File: src/rtl/stage_4_feeder.sv
// Operand-pair feeder for the stage_4 float accumulator: buffers pairs,
// issues one accumulate per pair and reports the final running total.
module stage_4_feeder #(
    parameter int FLOAT_DATA_WIDTH = 32,
    parameter int FIFO_DEPTH       = 4,
    parameter int COUNT_WIDTH      = 10
) (
    input  logic                        clk,
    input  logic                        rst,
    input  logic                        clk_en,
    input  logic                        begin_acc,
    input  logic [COUNT_WIDTH-1:0]      pair_count,
    input  logic                        in_valid,
    output logic                        in_ready,
    input  logic [FLOAT_DATA_WIDTH-1:0] in_a,
    input  logic [FLOAT_DATA_WIDTH-1:0] in_b,
    output logic                        acc_start,
    output logic [FLOAT_DATA_WIDTH-1:0] acc_current_total,
    output logic [FLOAT_DATA_WIDTH-1:0] acc_add_one,
    output logic [FLOAT_DATA_WIDTH-1:0] acc_add_two,
    input  logic                        acc_done,
    input  logic [FLOAT_DATA_WIDTH-1:0] acc_new_total,
    output logic [FLOAT_DATA_WIDTH-1:0] result,
    output logic                        result_valid,
    output logic                        busy,
    output logic                        protocol_err
);
    localparam int W     = FLOAT_DATA_WIDTH;
    localparam int PTR_W = (FIFO_DEPTH > 1) ? $clog2(FIFO_DEPTH) : 1;
    localparam int OCC_W = PTR_W + 1;

    typedef enum logic [1:0] {IDLE, ISSUE, WAIT, FINISH} state_t;

    state_t state_q, state_d;

    logic [W-1:0]       mem_a_q [FIFO_DEPTH];
    logic [W-1:0]       mem_a_d [FIFO_DEPTH];
    logic [W-1:0]       mem_b_q [FIFO_DEPTH];
    logic [W-1:0]       mem_b_d [FIFO_DEPTH];
    logic [PTR_W-1:0]   wr_ptr_q, wr_ptr_d;
    logic [PTR_W-1:0]   rd_ptr_q, rd_ptr_d;
    logic [OCC_W-1:0]   occ_q, occ_d;

    logic [W-1:0]           total_q, total_d;
    logic [COUNT_WIDTH-1:0] remaining_q, remaining_d;
    logic [W-1:0]           add_one_q, add_one_d;
    logic [W-1:0]           add_two_q, add_two_d;
    logic [W-1:0]           cur_total_q, cur_total_d;
    logic                   start_q, start_d;
    logic [W-1:0]           result_q, result_d;
    logic                   result_valid_q, result_valid_d;
    logic                   err_q, err_d;
    logic                   pend_q, pend_d;
    logic [W-1:0]           pend_total_q, pend_total_d;

    logic         full;
    logic         empty;
    logic         can_push;
    logic         push;
    logic         pop;
    logic         done_now;
    logic [W-1:0] done_total;

    assign full     = (occ_q == OCC_W'(FIFO_DEPTH));
    assign empty    = (occ_q == '0);
    assign can_push = rst && clk_en && !full;
    assign push     = in_valid && can_push;
    assign pop      = clk_en && (state_q == ISSUE) && !empty;

    // A completion seen while disabled is replayed from the pending flag.
    assign done_now   = acc_done || pend_q;
    assign done_total = pend_q ? pend_total_q : acc_new_total;

    always_ff @(posedge clk) begin
        if (!rst) begin
            state_q <= IDLE;
        end else begin
            state_q <= state_d;
        end
    end

    always_comb begin
        state_d = state_q;
        if (clk_en) begin
            unique case (state_q)
                IDLE: begin
                    if (begin_acc) begin
                        state_d = (pair_count == '0) ? FINISH : ISSUE;
                    end
                end
                ISSUE: begin
                    if (!empty) state_d = WAIT;
                end
                WAIT: begin
                    if (done_now) begin
                        state_d = (remaining_q == COUNT_WIDTH'(1)) ? FINISH : ISSUE;
                    end
                end
                FINISH: state_d = IDLE;
                default: state_d = IDLE;
            endcase
        end
    end

    always_comb begin
        mem_a_d  = mem_a_q;
        mem_b_d  = mem_b_q;
        wr_ptr_d = wr_ptr_q;
        rd_ptr_d = rd_ptr_q;
        occ_d    = occ_q;
        if (push) begin
            mem_a_d[wr_ptr_q] = in_a;
            mem_b_d[wr_ptr_q] = in_b;
            wr_ptr_d          = wr_ptr_q + PTR_W'(1);
        end
        if (pop) begin
            rd_ptr_d = rd_ptr_q + PTR_W'(1);
        end
        unique case ({push, pop})
            2'b10:   occ_d = occ_q + OCC_W'(1);
            2'b01:   occ_d = occ_q - OCC_W'(1);
            default: occ_d = occ_q;
        endcase
    end

    always_comb begin
        total_d        = total_q;
        remaining_d    = remaining_q;
        add_one_d      = add_one_q;
        add_two_d      = add_two_q;
        cur_total_d    = cur_total_q;
        start_d        = 1'b0;
        result_d       = result_q;
        result_valid_d = 1'b0;
        err_d          = err_q;
        pend_d         = pend_q;
        pend_total_d   = pend_total_q;
        if (!clk_en) begin
            if (acc_done) begin
                pend_d       = 1'b1;
                pend_total_d = acc_new_total;
            end
        end else begin
            pend_d = 1'b0;
            unique case (state_q)
                IDLE: begin
                    if (begin_acc) begin
                        total_d     = '0;
                        remaining_d = pair_count;
                        err_d       = 1'b0;
                    end
                end
                ISSUE: begin
                    if (done_now) err_d = 1'b1;
                    if (!empty) begin
                        add_one_d   = mem_a_q[rd_ptr_q];
                        add_two_d   = mem_b_q[rd_ptr_q];
                        cur_total_d = total_q;
                        start_d     = 1'b1;
                    end
                end
                WAIT: begin
                    if (done_now) begin
                        total_d     = done_total;
                        remaining_d = remaining_q - COUNT_WIDTH'(1);
                    end
                end
                FINISH: begin
                    result_d       = total_q;
                    result_valid_d = 1'b1;
                end
                default: ;
            endcase
        end
    end

    always_ff @(posedge clk) begin
        mem_a_q <= mem_a_d;
        mem_b_q <= mem_b_d;
    end

    always_ff @(posedge clk) begin
        if (!rst) begin
            wr_ptr_q       <= '0;
            rd_ptr_q       <= '0;
            occ_q          <= '0;
            total_q        <= '0;
            remaining_q    <= '0;
            add_one_q      <= '0;
            add_two_q      <= '0;
            cur_total_q    <= '0;
            start_q        <= 1'b0;
            result_q       <= '0;
            result_valid_q <= 1'b0;
            err_q          <= 1'b0;
            pend_q         <= 1'b0;
            pend_total_q   <= '0;
        end else begin
            wr_ptr_q       <= wr_ptr_d;
            rd_ptr_q       <= rd_ptr_d;
            occ_q          <= occ_d;
            total_q        <= total_d;
            remaining_q    <= remaining_d;
            add_one_q      <= add_one_d;
            add_two_q      <= add_two_d;
            cur_total_q    <= cur_total_d;
            start_q        <= start_d;
            result_q       <= result_d;
            result_valid_q <= result_valid_d;
            err_q          <= err_d;
            pend_q         <= pend_d;
            pend_total_q   <= pend_total_d;
        end
    end

    always_comb begin
        in_ready          = can_push;
        busy              = (state_q != IDLE);
        acc_start         = start_q;
        acc_current_total = cur_total_q;
        acc_add_one       = add_one_q;
        acc_add_two       = add_two_q;
        result            = result_q;
        result_valid      = result_valid_q;
        protocol_err      = err_q;
    end
endmodule

File: config.mk
export PLATFORM = asap7
export DESIGN_NAME = stage_4_feeder
export DESIGN_NICKNAME = d
export VERILOG_FILES = /design/src/rtl/stage_4_feeder.sv
export SDC_FILE = /design/constraint.sdc
export NUM_CORES = 1
export LEC_CHECK = 0
export BUFFER_PORTS_ARGS = -buffer_cell BUFx2_ASAP7_75t_R
export CAP_MARGIN = 40
export CELL_PAD_IN_SITES_DETAIL_PLACEMENT = 0
export CELL_PAD_IN_SITES_GLOBAL_PLACEMENT = 1
export CORE_MARGIN = 2
export CORE_UTILIZATION = 35
export CORNER = TC
export CTS_BUF_LIST = BUFx4_ASAP7_75t_R BUFx8_ASAP7_75t_R
export DETAILED_ROUTE_END_ITERATION = 8
export PLACE_DENSITY = 0.71
export SLEW_MARGIN = 20
export SYNTH_ARGS = -nofsm -noshare
export SYNTH_HDL_FRONTEND = slang
export SYNTH_SLANG_ARGS = --single-unit
File: constraint.sdc
# times in ps, capacitances in fF
create_clock -name clk -period 345 [get_ports clk]
set_clock_uncertainty 15 [all_clocks]
set_input_delay 69 -clock clk [delete_from_list [all_inputs] [get_ports clk]]
set_output_delay 69 -clock clk [all_outputs]
set_load 1 [all_outputs]
## Yosys cells after proc, flatten, opt, wreduce, memory -nomap -nowiden

Cells that the tools add are included.

- Output and inout port bits: 133
- Input bits: 112
- Word-level logic and storage cells: 101
- Bits in registers: 471

- Add/sub/neg operators: 5
- Mux-type cells: 29
- Equality and inequality tests: 11
- Bitwise logic cells: 5
- $lt $le $gt $ge: 3
- Reduce and logical (&&, ||, !) cells: 25

Operator list:

| kind | number |
|---|---|
| bitwise mux 128 bit | 2 |
| two-way mux 32 bit | 8 |
| binary-select mux 32 bit (select 2 bit) | 2 |
| demux 32 bit (select 2 bit) | 1 |
| one-hot mux 32 bit (2 select lines) | 1 |
| two-way mux 10 bit | 2 |
| one-hot mux 10 bit (2 select lines) | 1 |
| AND reduction 4 bit | 3 |
| == test 10 x 1 -> 1 bit (second input constant) | 1 |
| zero test 10 bit | 1 |
| two-way mux 2 bit | 5 |
| subtractor 10 x 1 -> 10 bit (second input constant) | 1 |
| inequality test 2 bit (second input constant) | 4 |
| one-hot mux 2 bit (4 select lines) | 1 |
| nonzero test 2 bit | 4 |
| == test 2 bit (second input constant) | 3 |
| greater-or-equal comparator 3 bit (second input constant) | 2 |
| logical AND 1 bit | 6 |
| inverter 2 -> 3 bit | 2 |
| one-hot mux 3 bit (2 select lines) | 1 |
| AND reduction 2 bit | 3 |
| AND reduction 3 bit | 2 |
| adder 2 x 1 -> 2 bit (second input constant) | 2 |
| == test 2 x 1 -> 1 bit (second input constant) | 2 |
| other kinds (12) | 18 |

## Depth between registers and ports, before layout

Gate-level depths: netlist of run 1.

- Depth after elaboration: 6
- Gate-level depth with buffers: 9
- Gate-level depth less buffers: 5

## Worst setup path after synthesis of run 1

OpenSTA, ideal clock, no wires.

- Path type: input to register
- Start point: in clk_en
- End point: reg mem_b_q[107] (netlist name)
- Buffers on the path: 4
- Data arrival time: 264.5 ps
- Setup time: 17.2 ps
- Stages on the path: 8
- Setup slack: 48.3 ps
- Cell sequence: BUFx6f -> AND3x4 -> OA21x2 -> BUFx6f -> AND3x4 -> BUFx4f -> BUFx3 -> AO21x2

- Longest elaborated chain between the ends: 3

RTL lines:

| item | line | text |
|---|---|---|
| start, declared | 10 | `input logic clk_en,` |
| logical AND 1 bit (2 in series) | 66 | `assign can_push = rst && clk_en && !full;` |
| logical AND 1 bit | 67 | `assign push = in_valid && can_push;` |
| end signal, assigned | 179 | `mem_b_q <= mem_b_d;` |
| end, declared | 38 | `logic [W-1:0] mem_b_q [FIFO_DEPTH];` |

Every way passes these cells.
A chain may end at the register's enable or synchronous reset.

## Worst setup path in the final report of run 1

- Start point: in rst
- End point: out in_ready

- Longest elaborated chain between the ends: 2

RTL lines:

| item | line | text |
|---|---|---|
| start, declared | 9 | `input logic rst,` |
| logical AND 1 bit (2 in series) | 66 |  |
| end, declared | 14 | `output logic in_ready,` |

Every way passes these cells.

==> impl_metrics.ini, run 1 <==
[outcome]
status = finished clean

[power]
switching_share = 0.239
pwr-share-comb = 0.141
p_sw_mw = 0.970
power_mw = 4.05
p_int_mw = 3.08
ir_worst_vdd_uv = 4800
clkPwrFrac = 0.348
leakage_nw = 326
power_density_nw_per_um2 = 11800
pwr-share-seq = 0.511

[floorplanning]
num_rows = 107
start_util = 0.356
die_w_um = 33.3
io-pin-count = 245
die_area_um2 = 1110
die_h_um = 33.3
core_area_um2 = 842

[clock_tree]
cts_sinks = 471
cts_tree = built
cts_root_buf = BUFx8
clock_latency_ps = 94
cts_buffer_depth = 3
cts_inserted_buffers = 58
ctsHtreeMaxLevel = 2
clkSlewWorstSetupHoldPaths_ps = 15

[global_routing]
grt_first_pass_wirelength_mm = 10.3
globalRouteOverflowTotal = 0
grt_usage = 0.0709
grt_pass1_vias = 19000
grt_max_degree = 166

[final_layout]
nFillCells = 3998
antenna_cells = 0
area_growth_pct = 14.5
regArea_um2 = 137
multi_input_area_um2 = 131
nets = 2766
finish.utilization = 0.407
drive_above_1_share = 0.348

[timing]
finalSetupViolations = 0
worstMarginPinSlew_ps = 170
final.setup.tns_ps = 0
layout_min_cycle_time_ps = 331
drv_slew = 0
fin_crit_sh = 0.960
slew_headroom = 0.468
max_freq_mhz = 3020
hold_viol_final = 0
rsz0062_at_grt = false

[min_path]
hold_path_class = input port to register

[setup_path]
cpMaxStageDelayCell = OA211x2
critPathCaptureType = output port
crit_chain = BUFx4, BUFx3, OA211x2, BUFx2
max_stage_delay_ps = 67
critPathLaunchType = input port
crit_required_ps = 261
cp_max_fo = 50
worstSetupPathType = input port to output port
arrival_ps = 247

[flow_run]
drv_cap = 0

[logic_synthesis]
synth_top_area_frac = 0.458
synthCells = 2297
synth-seq-cells = 471
synth_cell_type_count = 30
netlist_top_cells_area = DFFHQNx1, AO21x1, OA211x2
yosysTopAreaCell = DFFHQNx1
seq_area_frac_synth = 0.458
synth_nets = 2409
yosysWarnings = 1
syn_avg_cell_area_um2 = 0.131
synth_area_um2 = 300

[drt]
remaining_drc_errors = 0
drt_first_iter_violations = 563
drt_wl_total_mm = 6.75
wire_per_inst_um = 2.27
avgViaCountPerCell = 6.94
drtAntennaViolNets = 0
firstDrtPassIters = 4
num_vias = 20600

[placement]
dpl.hpwl_mm = 4.54
portBuffers = 244
gp_congestion = 0.534
[power groups by stage]
stage               Clock, mW  Sequential (mW)  Combinational, mW
floorplan                   0             2.11              0.471
global placement            0             2.12              0.529
detailed placement          0             2.12              0.535
CTS                      1.43             2.07              0.569
global route             1.49             2.08              0.608
finish                   1.41             2.07              0.572
[flip-flops by register name, summed over array words and instances, names as in the netlist, 2 cells and up]
| register | cells |
|---|---|
| mem_a_q | 128 |
| remaining_q | 10 |
| pend_total_q | 32 |
| mem_b_q | 128 |
| result | 32 |
| total_q | 32 |
| acc_add_one | 32 |
| wr_ptr_q | 2 |
| state_q | 2 |
| acc_current_total | 32 |
| occ_q | 3 |
| acc_add_two | 32 |
| rd_ptr_q | 2 |
[path summary, 6_finish.rpt]
check,start,to,slack (ps),cells after the start
setup / recovery,rst,in_ready,14,4
hold / removal,in_b[6],mem_b_q[6]$_DFFE_PP_,8,3
setup reg to reg,occ_q[0]$_SDFFE_PN0P_,acc_add_one[1]$_SDFFE_PN0P_,17,7
hold reg to reg,remaining_q[4]$_SDFFE_PN0P_,remaining_q[4]$_SDFFE_PN0P_,55,1
[synthesized netlist by cell type (all sizes together)]
cell type    n
DFFHQN     471
AO21       367
NOR2       291
INV        280
NAND2      269
OA211      258
BUF        182
OA21        46
AND4        38
OR3         35
AND3        18
AND2        11
AO32         6
OR4          6
XNOR2        5
OAI21        4
AOI21        3
AOI221       3
NOR3         2
AND5         1
NAND3        1
[placed cells by master (no fill, tap or decap), types with 2 or more instances in the layout]
cell	n
DFFHQNx1	466
BUFx2	402
AO21x1	347
NOR2x1	290
INVx1	278
NAND2x1	268
OA211x2	258
BUFx8	67
OA21x2	46
AND4x1	38
BUFx6f	36
OR3x1	35
BUFx3	34
BUFx4	31
AO21x2	20
AND3x1	12
AND2x2	11
OR4x1	6
AO32x1	6
AND3x4	5
XNOR2x2	5
INVx2	5
OAI21x1	4
DFFHQNx2	4
BUFx10	4
INVx3	3
AOI221x1	3
AOI21x1	3
NOR3x1	2
INVx4	2
BUFx24	2
[critical path, delay by kind of cell]
family | cells | cell delay (ps)
buf+inv | 3 | 102
compound gates | 1 | 67
[layer usage]
layer | GRT usage | wire, um
M2 | 0.168 | 2860
M3 | 0.137 | 3030
M4 | 0.0244 | 636
M5 | 0.0163 | 213
M6 | 0 | 0
M7 | 0 | 0
[final cells by class]
cell class / instances / share of cell area
clock buffers: 97 / 0.0431
clock inverters: 10 / 0.00280
inverters: 280 / 0.0359
multi-input cells: 1364 / 0.380
flip-flops and latches: 471 / 0.401
well taps: 268 / 0.0228
repair buffers: 479 / 0.115
[what timing repair did]
action                     in CTS  in global routing
hold endpoints to repair      293                  8
setup endpoints to repair       1                  1
hold buffers                  154                  5
gates resized for setup         3                  0
setup buffers                   0                  3
[through the flow]
stage | area [um2] | std cells | setup WS [ps] | hold slack (ps)
floorplan | 300 | 2297 | 48.3 | 50.0
global placement | 315 | 2698 | 8.90 | 53.3
detailed placement | 315 | 2698 | 7.08 | 53.7
CTS | 342 | 2959 | 4.11 | 0.302
global route | 343 | 2969 | 2.48 | 0.230
finish | 343 | 2969 | 13.7 | 7.66
[cells by family (layout without fill, tap and decap cells)]
family,after synthesis,in the layout,synth area share
AO/OA/AOI/OAI,687,687,0.231
AND/OR/NAND/NOR,672,672,0.201
flip-flops,471,471,0.458
buffers and inverters,462,866,0.107
XOR/XNOR,5,5,0.00268
Power figures use the tool's default switching activity.
==> run 2: changes to the inputs <==
CELL_PAD_IN_SITES_DETAIL_PLACEMENT = 2   (was 0)
CELL_PAD_IN_SITES_GLOBAL_PLACEMENT = 2   (was 1)
CORE_MARGIN = not set   (was 2)
HOLD_SLACK_MARGIN = 12.0   (was not set)
PLACE_DENSITY = 0.81   (was 0.71)
==> impl_metrics.ini, run 2 (synthesis results as in run 1) <==
[drt]
avgViaCountPerCell = 7.10
num_vias = 21400
wl_m4_um = 547
drtAntennaViolNets = 0
remaining_drc_errors = 0
drt_wl_total_mm = 7.75
drt-m2-wl_mm = 3.10
m3WireLength_mm = 3.90
firstDrtPassIters = 6
wire_per_inst_um = 2.57
drt_first_iter_violations = 507

[timing]
worstMarginPinSlew_ps = 174
max_freq_mhz = 3030
drv_slew = 0
hold_viol_final = 0
layout_min_cycle_time_ps = 330
slew_headroom = 0.457
rsz0062_at_grt = false
fin_crit_sh = 0.957
finalSetupViolations = 0
holdWs_ps = 20.4
final.setup.tns_ps = 0

[floorplanning]
die_area_um2 = 978
die_w_um = 31.3
die_h_um = 31.3
start_util = 0.352
core_area_um2 = 852
num_rows = 108
io-pin-count = 245

[placement]
dpl.hpwl_mm = 4.91
place_area_um2 = 316
portBuffers = 244
gp_congestion = 0.529
dp_cells = 2705

[clock_tree]
cts_tree = built
cts_sinks = 471
clock_latency_ps = 93
ctsHtreeMaxLevel = 2
cts_inserted_buffers = 58
clkSlewWorstSetupHoldPaths_ps = 15
cts_buffer_depth = 3
cts_root_buf = BUFx8

[setup_path]
critPathCaptureType = register
rr_endpoint = acc_add_one[8]$_SDFFE_PN0P_
cp_max_fo = 68
worstSetupPathType = register to register
crit_required_ps = 413
r2r_slack_ps = 15
critPathLaunchType = register
ff2ff_path_depth = 4
arrival_ps = 398
regToRegStartpoint = rd_ptr_q[0]$_SDFFE_PN0P_

[power]
leakage_nw = 329
power_density_nw_per_um2 = 11700
power_mw = 4.07
ir_worst_vdd_uv = 4040

[outcome]
status = finished clean

[min_path]
min_to = mem_b_q[76]$_DFFE_PP_
worstHoldStart = in_b[12]
min_path_cells = 4
hold_path_class = input port to register

[final_layout]
design_area_um2 = 346
drive_above_1_share = 0.358
layout_commonest_cell = DFFHQNx1
layout_common_cells = DFFHQNx1, BUFx2, AO21x1
area_growth_pct = 15.5
post_layout_nonfiller_instances = 3012
nets = 2814
reg_top3 = mem_a_q x128, mem_b_q x128
antenna_cells = 0

[global_routing]
grt_usage = 0.0942
grt_first_pass_wirelength_mm = 11.9
grt_max_degree = 92
grt_pass1_vias = 21700
globalRouteOverflowTotal = 0

[flow_run]
drv_cap = 0
run 2: critical path: stages, from the launching register on:
cell and delay [ps]:
DFFHQNx3 76, BUFx10 39, OA211x2 67, OR3x1 33, OA211x2 38
run 2: timing repair:
| action | in CTS | in global routing |
|---|---|---|
| endpoints found under the hold margin | 298 | 1 |
| setup buffers | 0 | 2 |
| pin swaps | 0 | 1 |
| hold buffers | 205 | 1 |
| setup endpoints to repair | 1 | 1 |
| resized for setup | 3 | 0 |
run 2: worst max-delay path by stage:
stage / from / to / slack (ps)
5_1_grt: occ_q[0]$_SDFFE_PN0P_ / in_ready / 1
3_3_place_gp: clk_en / acc_add_one[13]$_SDFFE_PN0P_ / 20
3_5_place_dp: clk_en / acc_add_one[17]$_SDFFE_PN0P_ / 18
6_report: rd_ptr_q[0]$_SDFFE_PN0P_ / acc_add_one[8]$_SDFFE_PN0P_ / 15
2_1_floorplan: clk_en / mem_b_q[107]$_DFFE_PP_ / 48
4_1_cts: occ_q[0]$_SDFFE_PN0P_ / in_ready / 4
run 2: metrics by stage:
step            util  setup WS (ps)
2_1_floorplan      -           48.3
3_3_place_gp   0.371           19.5
3_5_place_dp   0.371           18.0
4_1_cts        0.406           4.01
5_1_grt        0.407           1.11
6_report       0.407           14.8
run 2: per-layer routing:
layer,share of wire,vias to the layer above,GRT usage
M5,0.026,0,0.0182
M1,-,8386,-
M4,0.071,194,0.0239
M3,0.50,832,0.204
M6,0,0,0
M2,0.40,12000,0.209
M7,0,-,0
run 2: report_power, final:
group | switching [mW] | internal (mW)
clock | 0.600 | 0.795
combinational | 0.250 | 0.342
sequential | 0.148 | 1.93
run 2: cell type report:
cell class,instances,area [um2]
Tap cell,271,7.90
Clock buffer,90,14.3
Inverter,280,12.3
Sequential cell,471,137
Clock inverter,9,0.933
Multi-Input combinational cell,1364,131
Fill cell,5116,506
Timing Repair Buffer,527,43.0
==> run 3: changes to the inputs <==
CELL_PAD_IN_SITES_DETAIL_PLACEMENT = not set   (was 2)
CELL_PAD_IN_SITES_GLOBAL_PLACEMENT = not set   (was 2)
CORE_MARGIN = 1   (was not set)
PLACE_DENSITY = 0.61   (was 0.81)
SKIP_CTS_REPAIR_TIMING = 1   (was not set)
==> impl_metrics.ini, run 3 (synthesis results as in run 1) <==
[outcome]
status = finished clean

[timing]
rsz0062_at_grt = false
slew_headroom = 0.242
hold_viol_final = 0
layout_min_cycle_time_ps = 331
finalSetupViolations = 0
worstMarginPinSlew_ps = 243
fin_crit_sh = 0.959
final.setup.tns_ps = 0
drv_slew = 0
max_freq_mhz = 3020

[setup_path]
cpMaxStageDelayCell = DFFHQNx2
max_stage_delay_ps = 78
r2r_slack_ps = 24
worstSetupPathType = register to output port
crit_chain = NAND2x2, OA211x2, BUFx2
critPathTopFamily = flip-flops
arrival_ps = 247
crit_required_ps = 261
cp_max_fo = 6
worstPathBufferInverterCount = 1
regToRegStartpoint = occ_q[1]$_SDFFE_PN0P_
critPathLaunchType = register
startpoint = occ_q[1]$_SDFFE_PN0P_
critPathCaptureType = output port

[drt]
num_vias = 20800
drt_first_iter_violations = 488
drtAntennaViolNets = 0
drt_wl_total_mm = 6.60
remaining_drc_errors = 0
firstDrtPassIters = 4
wire_per_inst_um = 2.19
avgViaCountPerCell = 6.92

[flow_run]
drv_cap = 0

[placement]
dpl.hpwl_mm = 4.31
portBuffers = 244
gp_congestion = 0.538

[final_layout]
layout_commonest_cell = DFFHQNx1
nets = 2807
layout_common_cells = DFFHQNx1, BUFx2, AO21x1
area_growth_pct = 15.5
reg_top3 = mem_a_q x128, mem_b_q x128
drive_above_1_share = 0.357
finish.utilization = 0.406
antenna_cells = 0

[floorplanning]
io-pin-count = 245
die_area_um2 = 978
core_area_um2 = 852
num_rows = 108
die_h_um = 31.3
start_util = 0.352
die_w_um = 31.3

[global_routing]
grt_pass1_vias = 18600
grt_max_degree = 216
grt_usage = 0.0781
grt_first_pass_wirelength_mm = 9.88
globalRouteOverflowTotal = 0

[clock_tree]
cts_tree = built
clkSlewWorstSetupHoldPaths_ps = 16
clock_latency_ps = 93
cts_root_buf = BUFx8
cts_sinks = 471
cts_inserted_buffers = 57
cts_buffer_depth = 3
ctsHtreeMaxLevel = 2

[power]
leakage_nw = 328
ir_worst_vdd_uv = 4520
power_density_nw_per_um2 = 11700
power_mw = 4.06

[min_path]
hold_path_class = input port to register
worstHoldStart = pair_count[5]
[run 3: cell count changes in the layout (fill, tap and decap cells not counted), sizes merged]
cell / previous run / this run
CKINVDC: 1 / 2
INV: 288 / 289
BUF: 617 / 613
[run 3: path summary, 6_finish.rpt]
kind	endpoint	cells past startpoint
setup / recovery	in_ready	3
hold / removal	remaining_q[5]$_SDFFE_PN0P_	4
setup reg to reg	mem_a_q[118]$_DFFE_PP_	6
hold reg to reg	mem_a_q[71]$_DFFE_PP_	2
[run 3: report_power, final]
| part | internal (mW) | switching [mW] | total, mW |
|---|---|---|---|
| logic | 0.342 | 0.241 | 0.583 |
| registers | 1.93 | 0.142 | 2.07 |
| clock network | 0.808 | 0.596 | 1.40 |
[run 3: layout make-up]
class                           instances  area (um2)
Fill cell                            4063         506
Sequential cell                       471         137
Multi-Input combinational cell       1364         131
Timing Repair Buffer                  521        42.2
Clock buffer                           92        14.5
Inverter                              280        12.3
Tap cell                              271        7.90
Clock inverter                         11        1.31
[run 3: metal layers]
metal | track usage | routed length [um] | up-vias
M7 | 0 | 0 | -
M1 | - | - | 8377
M4 | 0.0247 | 619 | 194
M5 | 0.0239 | 236 | 4
M6 | 0 | 0 | 0
M2 | 0.184 | 2710 | 11200
M3 | 0.150 | 3040 | 1050
[run 3: worst register-to-register path, stage by stage, from the launching register on]
cell      delay (ps)
DFFHQNx2          78
NAND2x2           25
OA21x2            42
AND3x4            62
BUFx6f            45
NOR2x1            24
AO21x1            23
[run 3: metrics by stage]
step                setup slack (ps)  cell area, um2  hold WS, ps  cells
global route                    1.52             346         12.6   3010
floorplan                       48.3             300         50.0   2297
detailed placement              14.8             315         56.0   2703
CTS                            -6.82             331        -20.8   2806
global placement                16.2             315         54.1   2703
finish                          14.2             346         20.3   3010
